File: config.mk
export PLATFORM = ihp-sg13g2
export DESIGN_NAME = rfblackwidow_dcache_fill_ctrl
export DESIGN_NICKNAME = d
export VERILOG_FILES = /design/src/rtl/rfblackwidow_dcache_fill_ctrl.sv
export SDC_FILE = /design/constraint.sdc
export NUM_CORES = 1
export LEC_CHECK = 0
export BUFFER_PORTS_ARGS = -buffer_cell sg13g2_buf_2
export CAP_MARGIN = 20
export CORE_AREA = 20 20 287 157
export DETAILED_ROUTE_END_ITERATION = 10
export DIE_AREA = 0 0 307 177
export PLACE_DENSITY = 0.88
export SLEW_MARGIN = 20
export SYNTH_ARGS = -nofsm -noshare
export SYNTH_HDL_FRONTEND = slang
export SYNTH_SLANG_ARGS = --single-unit
File: constraint.sdc
create_clock -name i_clk -period 1.4 [get_ports i_clk]
set_clock_uncertainty 0.05 [all_clocks]
set_input_delay 0.14 -clock i_clk [delete_from_list [all_inputs] [get_ports i_clk]]
set_output_delay 0.14 -clock i_clk [all_outputs]
set_load 0.1 [all_outputs]
File: src/rtl/rfblackwidow_dcache_fill_ctrl.sv
// Data-cache line-fill sequencer: picks a victim way, fetches a line beat by beat
// over the bus and streams each beat into the chosen way.
module rfblackwidow_dcache_fill_ctrl #(
  parameter int          WAYS  = 4,
  parameter int          BEATS = 4,
  parameter int          AW    = 32,
  parameter int          DW    = 128,
  parameter logic [15:0] SEED  = 16'hACE1,
  localparam int         BW    = $clog2(BEATS)
) (
  input  logic            i_clk,
  input  logic            i_rst,
  input  logic            i_miss_req,
  input  logic [AW-1:0]   i_miss_adr,
  input  logic [WAYS-1:0] i_set_valid,
  input  logic            i_abort,
  output logic            o_miss_ack,
  output logic            o_bus_cyc,
  output logic            o_bus_stb,
  output logic [AW-1:0]   o_bus_adr,
  input  logic            i_bus_ack,
  input  logic            i_bus_err,
  input  logic [DW-1:0]   i_bus_dat,
  output logic [1:0]      o_wway,
  output logic            o_cache_we,
  output logic [BW-1:0]   o_cache_beat,
  output logic [DW-1:0]   o_cache_dat,
  output logic            o_fill_done,
  output logic            o_fill_err,
  output logic            o_busy
);

  localparam int BSH = $clog2(DW/8);
  localparam int LSH = $clog2(BEATS*DW/8);
  localparam logic [AW-1:0] LMASK = ~((AW'(1) << LSH) - AW'(1));

  typedef enum logic [2:0] {
    S_IDLE, S_VICTIM, S_REQ, S_WAIT, S_WRITE, S_DONE, S_ERR
  } state_t;

  state_t          r_state;
  logic [AW-1:0]   r_line;
  logic [WAYS-1:0] r_valid;
  logic [BW-1:0]   r_beat;
  logic [15:0]     r_lfsr;

  logic            w_has_free;
  logic [1:0]      w_free_way;
  logic [BW-1:0]   w_beat_nxt;
  logic            w_lfsr_fb;

  assign w_beat_nxt = r_beat + BW'(1);
  assign w_lfsr_fb  = r_lfsr[15] ^ r_lfsr[13] ^ r_lfsr[12] ^ r_lfsr[10];
  assign o_busy     = (r_state != S_IDLE);

  // Lowest invalid way wins; scan downward so the last hit is the lowest index.
  always_comb begin
    w_has_free = 1'b0;
    w_free_way = 2'd0;
    for (int i = WAYS-1; i >= 0; i--) begin
      if (!r_valid[i]) begin
        w_has_free = 1'b1;
        w_free_way = 2'(i);
      end
    end
  end

  always_ff @(posedge i_clk) begin
    if (i_rst) r_lfsr <= SEED;
    else       r_lfsr <= {r_lfsr[14:0], w_lfsr_fb};
  end

  always_ff @(posedge i_clk) begin
    if (i_rst) begin
      r_state      <= S_IDLE;
      r_line       <= '0;
      r_valid      <= '0;
      r_beat       <= '0;
      o_miss_ack   <= 1'b0;
      o_bus_cyc    <= 1'b0;
      o_bus_stb    <= 1'b0;
      o_bus_adr    <= '0;
      o_wway       <= '0;
      o_cache_we   <= 1'b0;
      o_cache_beat <= '0;
      o_cache_dat  <= '0;
      o_fill_done  <= 1'b0;
      o_fill_err   <= 1'b0;
    end else if (i_abort && r_state != S_IDLE) begin
      // Abort wins over a same-cycle bus_ack, so that beat is dropped.
      r_state     <= S_IDLE;
      o_miss_ack  <= 1'b0;
      o_bus_cyc   <= 1'b0;
      o_bus_stb   <= 1'b0;
      o_cache_we  <= 1'b0;
      o_fill_done <= 1'b0;
      o_fill_err  <= 1'b0;
    end else begin
      o_miss_ack  <= 1'b0;
      o_cache_we  <= 1'b0;
      o_fill_done <= 1'b0;
      o_fill_err  <= 1'b0;
      case (r_state)
        S_IDLE: begin
          if (i_miss_req) begin
            r_line     <= i_miss_adr & LMASK;
            r_valid    <= i_set_valid;
            o_miss_ack <= 1'b1;
            r_state    <= S_VICTIM;
          end
        end
        S_VICTIM: begin
          o_wway    <= w_has_free ? w_free_way : r_lfsr[1:0];
          r_beat    <= '0;
          o_bus_cyc <= 1'b1;
          o_bus_stb <= 1'b1;
          o_bus_adr <= r_line;
          r_state   <= S_REQ;
        end
        S_REQ: r_state <= S_WAIT;
        S_WAIT: begin
          if (i_bus_err) begin
            o_bus_cyc  <= 1'b0;
            o_bus_stb  <= 1'b0;
            o_fill_err <= 1'b1;
            r_state    <= S_ERR;
          end else if (i_bus_ack) begin
            o_cache_dat  <= i_bus_dat;
            o_bus_stb    <= 1'b0;
            o_cache_we   <= 1'b1;
            o_cache_beat <= r_beat;
            r_state      <= S_WRITE;
          end
        end
        S_WRITE: begin
          if (r_beat == BW'(BEATS-1)) begin
            o_bus_cyc   <= 1'b0;
            o_fill_done <= 1'b1;
            r_state     <= S_DONE;
          end else begin
            r_beat    <= w_beat_nxt;
            o_bus_stb <= 1'b1;
            o_bus_adr <= r_line | (AW'(w_beat_nxt) << BSH);
            r_state   <= S_REQ;
          end
        end
        S_DONE:  r_state <= S_IDLE;
        S_ERR:   r_state <= S_IDLE;
        default: r_state <= S_IDLE;
      endcase
    end
  end

endmodule

File: ihp-sg13g2_excerpts/config.mk
# From ihp-sg13g2/config.mk (excerpt)
# A value set with ?= is a default, which the design's own settings replace.
export DONT_USE_CELLS += \
sg13g2_lgcp_1 \
sg13g2_sighold \
sg13g2_slgcp_1 \
sg13g2_dfrbp_2
export IO_PLACER_V ?= Metal2
export IO_PLACER_H ?= Metal3
export MIN_ROUTING_LAYER    ?= Metal2
export MAX_ROUTING_LAYER    ?= Metal5
File: ihp-sg13g2_excerpts/tech.lef
# From ihp-sg13g2/lef/sg13g2_tech.lef (excerpt)
LAYER Metal2
  TYPE ROUTING ;
  DIRECTION VERTICAL ;
  PITCH 0.48 ;
  WIDTH 0.20 ;
END Metal2
LAYER Metal3
  TYPE ROUTING ;
  DIRECTION HORIZONTAL ;
  PITCH 0.42 ;
  WIDTH 0.20 ;
END Metal3
LAYER Metal4
  TYPE ROUTING ;
  DIRECTION VERTICAL ;
  PITCH 0.48 ;
  WIDTH 0.20 ;
END Metal4
LAYER Metal5
  TYPE ROUTING ;
  DIRECTION HORIZONTAL ;
  PITCH 0.42 ;
  WIDTH 0.20 ;
END Metal5
# From ihp-sg13g2/lef/sg13g2_stdcell.lef (excerpt)
SITE CoreSite
  CLASS CORE ;
  SIZE 0.48 BY 3.78 ;
END CoreSite
File: ihp-sg13g2_excerpts/setRC.tcl
# From ihp-sg13g2/setRC.tcl (excerpt)
# Resistance in kohm and capacitance in pF, per um of wire. Final timing uses extracted values instead.
set_layer_rc -layer Metal2 -resistance 2.53519E-03 -capacitance 1.69121E-04
set_layer_rc -layer Metal3 -resistance 1.54329E-03 -capacitance 1.82832E-04
set_layer_rc -layer Metal4 -resistance 6.31424E-04 -capacitance 1.66454E-04
set_layer_rc -layer Metal5 -resistance 6.84051E-04 -capacitance 8.57431E-05
set_wire_rc -signal -resistance 2.07259E-03 -capacitance 1.73072E-04
set_wire_rc -clock -resistance 2.48603E-03 -capacitance 1.44812E-04
File: ihp-sg13g2_excerpts/cells.lib
/* Parts of the Liberty data used for synthesis and timing (excerpt, values as in the source).
   Cells: for some kinds of gate, the type with the most instances after synthesis of the first run.
   Some cells of the worst setup path after layout of the first run are included. Some of that
   path's arcs have their delay table, in full. Other cells, attributes and tables are omitted. */
/* ihp-sg13g2/lib/sg13g2_stdcell_typ_1p20V_25C.lib */
library (sg13g2_stdcell_typ_1p20V_25C) {
  delay_model : table_lookup;
  capacitive_load_unit (1,pf);
  leakage_power_unit : "1pW";
  time_unit : "1ns";
  voltage_unit : "1V";
  nom_temperature : 25;
  nom_voltage : 1.2;
  operating_conditions (sg13g2_stdcell_typ_1p20V_25C) {
    process : 1;
    temperature : 25;
    voltage : 1.2;
  }
  lu_table_template (TIMING_DELAY_7x7ds1) {
    variable_1 : input_net_transition;
    variable_2 : total_output_net_capacitance;
  }
  cell (sg13g2_a21oi_2) {
    area : 14.5152;
    cell_leakage_power : 228.946;
    pin (Y) {
      direction : "output";
      function : "!((A1*A2)+B1)";
    }
    pin (A1) {
      direction : "input";
      capacitance : 0.00581304;
    }
    pin (A2) {
      direction : "input";
      capacitance : 0.00608028;
    }
    pin (B1) {
      direction : "input";
      capacitance : 0.00564011;
    }
  }
  cell (sg13g2_dfrbpq_1) {
    area : 48.9888;
    cell_leakage_power : 510.516;
    pin (Q) {
      direction : "output";
      function : "IQ";
    }
    pin (CLK) {
      direction : "input";
      capacitance : 0.00276968;
    }
    pin (D) {
      direction : "input";
      capacitance : 0.00141962;
    }
    pin (RESET_B) {
      direction : "input";
      capacitance : 0.00508666;
    }
    ff (IQ,IQN) {
      clear : "RESET_B'";
      clocked_on : "CLK";
      next_state : "D";
    }
  }
  cell (sg13g2_nand2_1) {
    area : 7.2576;
    cell_leakage_power : 81.2456;
    pin (Y) {
      direction : "output";
      function : "!(A*B)";
    }
    pin (A) {
      direction : "input";
      capacitance : 0.00288593;
    }
    pin (B) {
      direction : "input";
      capacitance : 0.00297812;
    }
  }
  cell (sg13g2_nand2b_2) {
    area : 14.5152;
    pin (Y) {
      direction : "output";
      function : "!(!A_N*B)";
      timing () {
        related_pin : "A_N";
        timing_sense : positive_unate;
        timing_type : combinational;
        cell_fall (TIMING_DELAY_7x7ds1) {
          index_1 ("0.0186, 0.0966, 0.174, 0.3294, 0.6408, 1.263, 2.5074");
          index_2 ("0.001, 0.0468, 0.078, 0.1296, 0.216, 0.36, 0.6");
          values ( \
            "0.0842136, 0.188233, 0.254974, 0.364938, 0.548765, 0.855287, 1.36588", \
            "0.122387, 0.226631, 0.293458, 0.40356, 0.587554, 0.894106, 1.40512", \
            "0.148539, 0.254066, 0.320917, 0.431082, 0.615266, 0.92166, 1.43262", \
            "0.18721, 0.295218, 0.362141, 0.472347, 0.656424, 0.963047, 1.47398", \
            "0.240283, 0.354225, 0.421262, 0.53126, 0.715459, 1.02227, 1.53309", \
            "0.305728, 0.43165, 0.497936, 0.608675, 0.79228, 1.09934, 1.60973", \
            "0.386684, 0.53154, 0.601177, 0.71073, 0.894434, 1.20021, 1.71059" \
          );
        }
      }
    }
    pin (A_N) {
      direction : "input";
      capacitance : 0.00219968;
    }
    pin (B) {
      direction : "input";
      capacitance : 0.00561566;
    }
  }
  cell (sg13g2_nor4_2) {
    area : 21.7728;
    pin (Y) {
      direction : "output";
      function : "!(A+B+C+D)";
      timing () {
        related_pin : "D";
        timing_sense : negative_unate;
        timing_type : combinational;
        cell_rise (TIMING_DELAY_7x7ds1) {
          index_1 ("0.0186, 0.0966, 0.174, 0.3294, 0.6408, 1.263, 2.5074");
          index_2 ("0.001, 0.0468, 0.078, 0.1296, 0.216, 0.36, 0.6");
          values ( \
            "0.0622659, 0.339914, 0.524625, 0.829638, 1.33947, 2.18925, 3.60652", \
            "0.0865372, 0.365531, 0.550956, 0.856861, 1.36738, 2.21835, 3.6346", \
            "0.10441, 0.392836, 0.578081, 0.88404, 1.39485, 2.24543, 3.66182", \
            "0.129409, 0.45039, 0.636735, 0.941819, 1.453, 2.30386, 3.72115", \
            "0.166101, 0.55329, 0.753328, 1.06395, 1.57442, 2.42375, 3.84058", \
            "0.220015, 0.705173, 0.942359, 1.28658, 1.81679, 2.66525, 4.07752", \
            "0.301002, 0.919793, 1.21571, 1.63282, 2.23821, 3.14494, 4.57077" \
          );
        }
      }
    }
    pin (A) {
      direction : "input";
      capacitance : 0.00575888;
    }
    pin (B) {
      direction : "input";
      capacitance : 0.00571716;
    }
    pin (C) {
      direction : "input";
      capacitance : 0.00567206;
    }
    pin (D) {
      direction : "input";
      capacitance : 0.00553397;
    }
  }
  cell (sg13g2_o21ai_1) {
    area : 9.072;
    cell_leakage_power : 126.64;
    pin (Y) {
      direction : "output";
      function : "!((A1+A2)*B1)";
    }
    pin (A1) {
      direction : "input";
      capacitance : 0.00337155;
    }
    pin (A2) {
      direction : "input";
      capacitance : 0.0033406;
    }
    pin (B1) {
      direction : "input";
      capacitance : 0.00320963;
    }
  }
}
### Cells and area after synthesis of the first run, for the excerpt's cell types

Cells by type
* dfrbpq_1: count 215, total area 10532.6 um^2
* nand2_1: count 183, total area 1328.1 um^2
* a21oi_2: count 100, total area 1451.5 um^2
* o21ai_1: count 32, total area 290.3 um^2
* nand2b_2: count 2, total area 29.0 um^2
* nor4_2: count 1, total area 21.8 um^2
* other types (28): count 420, total area 5076.5 um^2
* total: count 953, total area 18729.9 um^2

### Worst setup path after layout of the first run, arc by arc

With extracted wires. A load is pins plus wire; the timer also models wire resistance, so a delay can differ from the table's value at that load.

* path kind: register to register
* clock arrival at the launching flip-flop: 0.2906 ns

Arcs
* dfrbpq_1: timing arc CLK to Q, transitions rise to fall, wire delay to the input 0.0000 ns, input slew 0.0264 ns, fanout 5, load 0.0302 pF, cell delay 0.2275 ns
* nand2b_2: timing arc A_N to Y, transitions fall to fall, wire delay to the input 0.0006 ns, input slew 0.0980 ns, fanout 3, load 0.0195 pF, cell delay 0.1649 ns
* nor4_2: timing arc D to Y, transitions fall to rise, wire delay to the input 0.0002 ns, input slew 0.0850 ns, fanout 1, load 0.0123 pF, cell delay 0.1515 ns
* buf_8: timing arc A to X, transitions rise to rise, wire delay to the input 0.0002 ns, input slew 0.1628 ns, fanout 8, load 0.0638 pF, cell delay 0.1390 ns
* buf_1: timing arc A to X, transitions rise to rise, wire delay to the input 0.0004 ns, input slew 0.0486 ns, fanout 4, load 0.0256 pF, cell delay 0.1343 ns
* buf_2: timing arc A to X, transitions rise to rise, wire delay to the input 0.0004 ns, input slew 0.1104 ns, fanout 8, load 0.0446 pF, cell delay 0.1656 ns
* nand2_1: timing arc B to Y, transitions rise to fall, wire delay to the input 0.0006 ns, input slew 0.1003 ns, fanout 1, load 0.0077 pF, cell delay 0.0919 ns
* a21oi_1: timing arc A1 to Y, transitions fall to rise, wire delay to the input 0.0001 ns, input slew 0.0611 ns, fanout 1, load 0.0080 pF, cell delay 0.1030 ns

* arrival: 1.4710 ns
* required time: 1.5051 ns
* slack: 0.0340 ns

==> run summary, run 1 <==
• **GRT Resource Usage Total** 0.125
• **leakage power figure** 0.783 uW
• **kind of end point of the critical path** register
• **Ys Warns** 1
• **outcome** complete, no violations
• **most frequently used flop master after synthesis** sg13g2_dfrbpq_1
• **portion of synthesized cell area occupied by the leading cell type** 0.562
• **vias after detailed routing** 10000
• **Storage cell area** 0.0105 sq mm
• **register bit total from synthesis** 215
• **mean area per synthesized cell** 19.7 sq um
• **synthesized instance count** 953
• **IO Count** 341
• **Fill cells** 1356
• **Setup Viol. Count Final** 0
• **well tap count** 0
• **final critical-path share of the clock period** 0.976
• **router iterations before antenna repair** 5
• **wire length of the first global-routing pass** 78300 um
• **residual DRC count** 0
• **share of synthesized area occupied by flip-flops and latches** 0.562
• **aggregate global routing overflow** 0
• **pin count of the biggest net entering global routing** 9
• **buffer type at the clock tree root** sg13g2_buf_8
• **sinks on the clock net** 215
• **Die Ht** 177 um
• **number of max-fanout violations in the final report** 0
• **combined area of all synthesized cells** 0.0187 sq mm
• **number of placed cells counting well taps** 1539
• **area of combinational cells with multiple inputs** 0.00640 sq mm
• **number of buffers added by the clock tree synthesis step** 32
• **synthesis-to-layout area growth** 42.3%
• **Layout Utilization** 0.756
• **biggest area consumer among synthesized cells** sg13g2_dfrbpq_1
• **count of input and output buffers** 330
• **maximum level of the CTS H-tree** 2
• **peak ir drop on the vdd network** 12.4 mV
• **effective utilization at floorplan** 0.531
• **Worst Max-Slew Pin Slew** 0.287 ns
• **final routed wirelength across all metal layers** 53600 um
• **worst slack at placement** 0.0504 ns
• **final net count** 1905
• **# rows** 35
• **number of global-route vias before repair** 9864
• **horizontal extent of the die** 307 um
• **area of the placeable core** 0.0352 sq mm
• **number of inserted diodes** 0
• **startpoint of the worst hold path** i_bus_err
• **clock insertion delay at the later pin of the skew report** 0.30 ns
• **data arrival time of the worst path** 1.47 ns
• **sum of net half-perimeters after detailed placement** 34600 um
• **number of max-capacitance violations reported** 0
• **cells on worst reg2reg path** 7
• **Max Freq** 0.732 GHz
• **share of post-route cells with drive strength above 1** 0.382
• **crit path launch type** register
• **final cell count without fillers** 1735
• **wire length per cell after detailed routing** 30.9 um
• **top post-synthesis cells by area** sg13g2_dfrbpq_1 (56%), sg13g2_nand2_2 (8.5%), sg13g2_a21oi_2 (7.7%)
• **Max Slew Vio Count** 0
• **hold-critical path depth** 3
• **RD Place Congestion** 0.500
• **minimum period implied by the final worst setup slack** 1.37 ns
• **critical path fanouts, max** 8
• **areal power density over the cells** 558 mW/mm^2
• **critical path type** register to register
• **initial antenna violation count** 0
• **unique cell type count in the Yosys netlist** 34
• **number of antenna-violating nets in the routed design** 0
• **reg-to-reg critical path endpoint** o_cache_dat[97]$_SDFFE_PP0P_
• **commonest non-fill, non-tap cells in the layout** sg13g2_buf_2 (362), sg13g2_tiehi (215), sg13g2_dfrbpq_1 (214)
• **worst-case register-to-register setup slack** 0.03 ns
• **data required time at the worst endpoint** 1.51 ns
• **Final Hold Violating Endpoints** 0
• **worst reg2reg startpoint** r_state[2]$_SDFFE_PP0P_
• **Max clock buf depth** 3
• **most common cell after layout, fill and taps aside** sg13g2_buf_2
• **post-route worst setup slack** 0.0341 ns
• **hold worst-path end** o_cache_we$_SDFF_PP0_
• **worst relative slew slack** 0.885
• **DR vias/cell** 5.78
• **type of the tightest min-delay check** input pin to register
• **area of the die** 0.0543 sq mm
• **CTS tree** done
• **clock input transition at the sequential cells of the worst setup and hold paths** 0.03 ns
• **number of violations reported at the end of detailed-routing iteration 0** 926
-- synthesized netlist by cell type (4+ instances only) --
cell type	number
sg13g2_dfrbpq_1	215
sg13g2_a21oi_1	95
sg13g2_buf_8	11
sg13g2_nor2b_1	11
sg13g2_or2_1	9
sg13g2_nand2_2	146
sg13g2_buf_16	22
sg13g2_buf_4	14
sg13g2_buf_2	9
sg13g2_nand3_1	29
sg13g2_nor3_1	4
sg13g2_a22oi_1	4
sg13g2_nand2_1	183
sg13g2_a21oi_2	100
sg13g2_inv_1	10
sg13g2_nor2_1	9
sg13g2_buf_1	26
sg13g2_o21ai_1	32
-- sequential cells by signal, summed over array words and instances, names as in the netlist, 2 cells and up --
signal / count
o_wway: 2
o_cache_dat: 128
r_line: 26
r_valid: 4
o_cache_beat: 2
o_bus_adr: 27
r_state: 3
r_lfsr: 16
-- power breakdown --
group          switching (uW)  internal, uW
sequential               67.0          8500
clock                    1830          3150
combinational             776           556
total                    2670         12200
-- metal layers --
layer	global-route usage	vias to the layer above	wire length [um]
Metal5	0	-	7
Metal4	0.0217	2	5620
Metal3	0.127	619	15400
Metal2	0.387	4761	32500
Metal1	-	4645	-
-- worst max-delay path by stage --
| stage | startpoint | end | cells after the start | slack (ns) |
|---|---|---|---|---|
| 2_1_floorplan | r_beat[0]$_SDFFE_PP0P_ | o_bus_adr[19]$_SDFFE_PP0P_ | 7 | 0.05 |
| 3_3_place_gp | r_state[0]$_SDFFE_PP0P_ | o_cache_dat[3]$_SDFFE_PP0P_ | 7 | 0.11 |
| 3_5_place_dp | r_state[0]$_SDFFE_PP0P_ | o_cache_dat[53]$_SDFFE_PP0P_ | 7 | 0.05 |
| 4_1_cts | r_state[1]$_SDFFE_PP0P_ | o_cache_dat[53]$_SDFFE_PP0P_ | 7 | 0.04 |
| 5_1_grt | r_state[0]$_SDFFE_PP0P_ | o_busy | 4 | -0.008 |
| 6_report | r_state[2]$_SDFFE_PP0P_ | o_cache_dat[97]$_SDFFE_PP0P_ | 7 | 0.03 |
-- worst max-delay path, stage by stage, from the launching register on --
cell and delay, ns:
sg13g2_dfrbpq_1 0.23, sg13g2_nand2b_2 0.16, sg13g2_nor4_2 0.15, sg13g2_buf_8 0.14, sg13g2_buf_1 0.13, sg13g2_buf_2 0.17
sg13g2_nand2_1 0.09, sg13g2_a21oi_1 0.10
-- metrics by stage --
step	hold WS (ns)	total power [uW]	TNS [ns]	instance area, sq um
2_1_floorplan	0.189	9300	0	20300
3_3_place_gp	0.200	9540	0	22600
3_5_place_dp	0.205	9570	0	22600
4_1_cts	0.0188	14700	0	26600
5_1_grt	0.0645	15200	-0.0374	26600
6_report	0.0762	14900	0	26600
-- kinds of logic after synthesis --
kind of cell | count (synthesis) | synth area share
simple gates | 406 | 0.195
compound gates | 234 | 0.143
flops | 215 | 0.562
buf+inv | 92 | 0.0953
xor+xnor | 3 | 0.00232
other cells | 2 | 0.000775
mux | 1 | 0.000969
-- layout make-up --
class | instances | share of cell area
tie cells | 219 | 0.0596
repair buffers | 613 | 0.251
multi-input cells | 644 | 0.240
clock inverters | 1 | 0.000204
clock buffers | 33 | 0.0521
flip-flops and latches | 215 | 0.395
inverters | 10 | 0.00204
-- repair_timing --
item | in CTS | in global routing
endpoints found under the setup margin | 0 | 61
resized for setup | 0 | 9
hold buffers | 159 | 0
hold endpoints to repair | 159 | 0
setup buffers | 0 | 3
Power figures use the tool's default switching activity.
==> run 2: changes to the inputs <==
--- a/config.mk
+++ b/config.mk
@@ -7,10 +7,10 @@
 export LEC_CHECK = 0
 export BUFFER_PORTS_ARGS = -buffer_cell sg13g2_buf_2
 export CAP_MARGIN = 20
-export CORE_AREA = 20 20 287 157
+export CORE_AREA = 20 20 310 169
 export DETAILED_ROUTE_END_ITERATION = 10
-export DIE_AREA = 0 0 307 177
-export PLACE_DENSITY = 0.88
+export DIE_AREA = 0 0 330 189
+export PLACE_DENSITY = 0.77
 export SLEW_MARGIN = 20
 export SYNTH_ARGS = -nofsm -noshare
 export SYNTH_HDL_FRONTEND = slang
==> constraint.sdc (replaced) <==
create_clock -name i_clk -period 1.5 [get_ports i_clk]
set_clock_uncertainty 0.05 [all_clocks]
set_input_delay 0.15 -clock i_clk [delete_from_list [all_inputs] [get_ports i_clk]]
set_output_delay 0.15 -clock i_clk [all_outputs]
set_load 0.1 [all_outputs]
==> run 2 against run 1 <==
  * Non-clock buffer count shrank 153
  * Maximum frequency shrank 3.8%
  * Design area shrank 8.9%
  * Sequential power shrank 6.7%
  * Utilization shrank 17 points
  * Largest cell class unchanged
==> run summary, run 2 (synthesis results as in run 1) <==
• **outcome** complete, no violations
• **reg-to-reg critical path endpoint** o_bus_adr[17]$_SDFFE_PP0P_
• **vias after detailed routing** 8160, -19%
• **router iterations before antenna repair** 5, unchanged
• **Max clock buf depth** 3, unchanged
• **kind of end point of the critical path** register
• **Max Slew Vio Count** 0, unchanged
• **commonest non-fill, non-tap cells in the layout** sg13g2_buf_2 (353), sg13g2_dfrbpq_1 (215), sg13g2_tiehi (215)
• **hold worst-path end** o_cache_dat[57]$_SDFFE_PP0P_
• **# rows** 38, +8.6%
• **flip-flop count of the largest register, all copies and words added** 128, unchanged
• **number of buffers added by the clock tree synthesis step** 32, unchanged
• **number of violations reported at the end of detailed-routing iteration 0** 467, -50%
• **buffer type at the clock tree root** sg13g2_buf_16
• **registers with the highest flip-flop counts** o_cache_dat: 128 flops, o_bus_adr: 27 flops, r_line: 26 flops
• **wire length per cell after detailed routing** 26.6 um, -14%
• **number of max-fanout violations in the final report** 0, unchanged
• **well tap count** 0, unchanged
• **share of post-route cells with drive strength above 1** 0.413, +0.0312
• **area of the die** 0.0624 sq mm, +15%
• **pin count of the biggest net entering global routing** 9, unchanged
• **number of setup buffers added after CTS** 0, unchanged
• **Setup Viol. Count Final** 0, unchanged
• **crit path launch type** register
• **aggregate global routing overflow** 0, unchanged
• **standard cell with the maximum stage delay on the critical path** sg13g2_a21o_1
• **Post-DP Area** 0.0226 sq mm, +0.12%
• **leakage power figure** 1.24 uW, +59%
• **peak ir drop on the vdd network** 16.2 mV, +31%
• **hold-critical path depth** 3, unchanged
• **type of the tightest min-delay check** input pin to register
• **critical path fanouts, max** 8, unchanged
• **worst relative slew slack** 0.891, +0.00589
• **most common cell after layout, fill and taps aside** sg13g2_buf_2
• **minimum period implied by the final worst setup slack** 1.42 ns, +0.0541 ns
• **horizontal extent of the die** 330 um, +7.5%
• **final net count** 1752, -8.0%
• **sinks on the clock net** 215, unchanged
• **Die Ht** 189 um, +6.8%
• **initial antenna violation count** 0, unchanged
• **worst reg2reg startpoint** r_state[0]$_SDFFE_PP0P_
• **Fill cells** 2180, +61%
• **Storage cell area** 0.0105 sq mm, about the same
• **cells on worst reg2reg path** 7, unchanged
• **area of the placeable core** 0.0416 sq mm, +18%
• **maximum level of the CTS H-tree** 2, unchanged
• **critical path type** register to register
• **clock input transition at the sequential cells of the worst setup and hold paths** 0.03 ns, about the same
• **Total Negative Setup Slacks** 0 ns, unchanged
• **Final Hold Violating Endpoints** 0, unchanged
• **clock insertion delay at the later pin of the skew report** 0.24 ns, -0.06 ns
• **GRT Resource Usage Total** 0.0857, -0.0396
• **RD Place Congestion** 0.542, +8.2%
• **IO Count** 341, unchanged
• **number of antenna-violating nets in the routed design** 0, unchanged
• **Max Freq** 0.704 GHz, -3.8%
• **worst-case register-to-register setup slack** 0.08 ns, +0.05 ns
• **data arrival time of the worst path** 1.48 ns, about the same
• **cell family contributing the most delay on the critical path** buffers and inverters
• **synthesis-to-layout area growth** 29.6%
• **ordered cell list for the critical path** buf_1, nor2b_1, a21o_1, buf_8, buf_4, nand3_1, a21oi_1
• **RSZ-0062 raised after global routing** no
• **Worst Max-Slew Pin Slew** 0.273 ns, -0.0148 ns
• **fin area** 0.0243 sq mm, -8.9%
• **Crit path buffers/inverters** 3, unchanged
• **number of max-capacitance violations reported** 0, unchanged
• **number of inserted diodes** 0, unchanged
• **DR vias/cell** 5.16, -11%
• **total power** 13700 uW, -7.6%
• **number of global-route vias before repair** 8486, -14%
• **delay of the slowest cell on the worst path** 0.26 ns, +0.03 ns
• **data required time at the worst endpoint** 1.56 ns, +0.05 ns
• **final routed wirelength across all metal layers** 42100 um, -21%
• **area of combinational cells with multiple inputs** 0.00640 sq mm, about the same
• **startpoint of the worst hold path** i_bus_dat[57]
• **wire length of the first global-routing pass** 62800 um, -20%
• **Worst Hold Margin** 0.0227 ns, -0.0535 ns
• **residual DRC count** 0, unchanged
• **CTS tree** done
• **final critical-path share of the clock period** 0.947, -0.0289
• **count of input and output buffers** 330, unchanged
• **effective utilization at floorplan** 0.451, -0.0809
• **sum of net half-perimeters after detailed placement** 34500 um, -0.32%
• **areal power density over the cells** 566 mW/mm^2, +1.4%
• **register name with the most flops** o_cache_dat
==> run 2: area by class of cell <==
| class | count | share of cell area |
|---|---|---|
| Sequential cell | 215 | 0.434 |
| Inverter | 10 | 0.00224 |
| Clock inverter | 1 | 0.000224 |
| Timing Repair Buffer | 460 | 0.173 |
| Tie cell | 219 | 0.0655 |
| Multi-Input combinational cell | 644 | 0.264 |
| Clock buffer | 33 | 0.0616 |
==> run 2: how the worst max path moves through the flow <==
| stage | startpoint | cells after the start | slack (ns) | to |
|---|---|---|---|---|
| 2_1_floorplan | r_beat[0]$_SDFFE_PP0P_ | 7 | 0.15 | o_bus_adr[19]$_SDFFE_PP0P_ |
| 3_3_place_gp | r_state[2]$_SDFFE_PP0P_ | 7 | 0.20 | o_cache_dat[120]$_SDFFE_PP0P_ |
| 3_5_place_dp | r_state[2]$_SDFFE_PP0P_ | 8 | 0.05 | o_cache_dat[13]$_SDFFE_PP0P_ |
| 4_1_cts | r_state[2]$_SDFFE_PP0P_ | 8 | 0.03 | o_cache_dat[13]$_SDFFE_PP0P_ |
| 5_1_grt | r_state[1]$_SDFFE_PP0P_ | 6 | 0.02 | r_line[28]$_SDFFE_PP0P_ |
| 6_report | r_state[0]$_SDFFE_PP0P_ | 7 | 0.08 | o_bus_adr[17]$_SDFFE_PP0P_ |
==> run 2: repair_timing <==
item | CTS | global route
setup endpoints to repair | 0 | 10
hold buffers | 6 | 1
resized for setup | 0 | 4
endpoints found under the hold margin | 6 | 1
==> run 2: worst reg2reg max path: cells and delay by family, from the launching register on <==
family	cells	stage delay, ns
buffers and inverters	3	0.40
AO/OA/AOI/OAI	2	0.36
AND/OR/NAND/NOR	2	0.24
flip-flops	1	0.23
==> run 2: power by group <==
| group | switching (uW) | internal [uW] |
|---|---|---|
| registers | 54.9 | 7930 |
| logic | 605 | 296 |
| clock network | 1650 | 3200 |
==> run 2: per-layer routing <==
layer | GRT usage | wire, um | up-vias
Metal5 | 0 | 0 | -
Metal4 | 0.00205 | 1170 | 0
Metal3 | 0.102 | 13300 | 153
Metal2 | 0.256 | 27600 | 3672
Metal1 | - | - | 4335
==> run 2: per-stage QoR <==
stage               setup WS, ns  instances  utilization
finish                    0.0799       1582        0.584
global route              0.0155       1582        0.584
CTS                       0.0253       1581        0.583
detailed placement        0.0491       1541        0.545
global placement           0.201       1540        0.545
floorplan                  0.151       1170            -
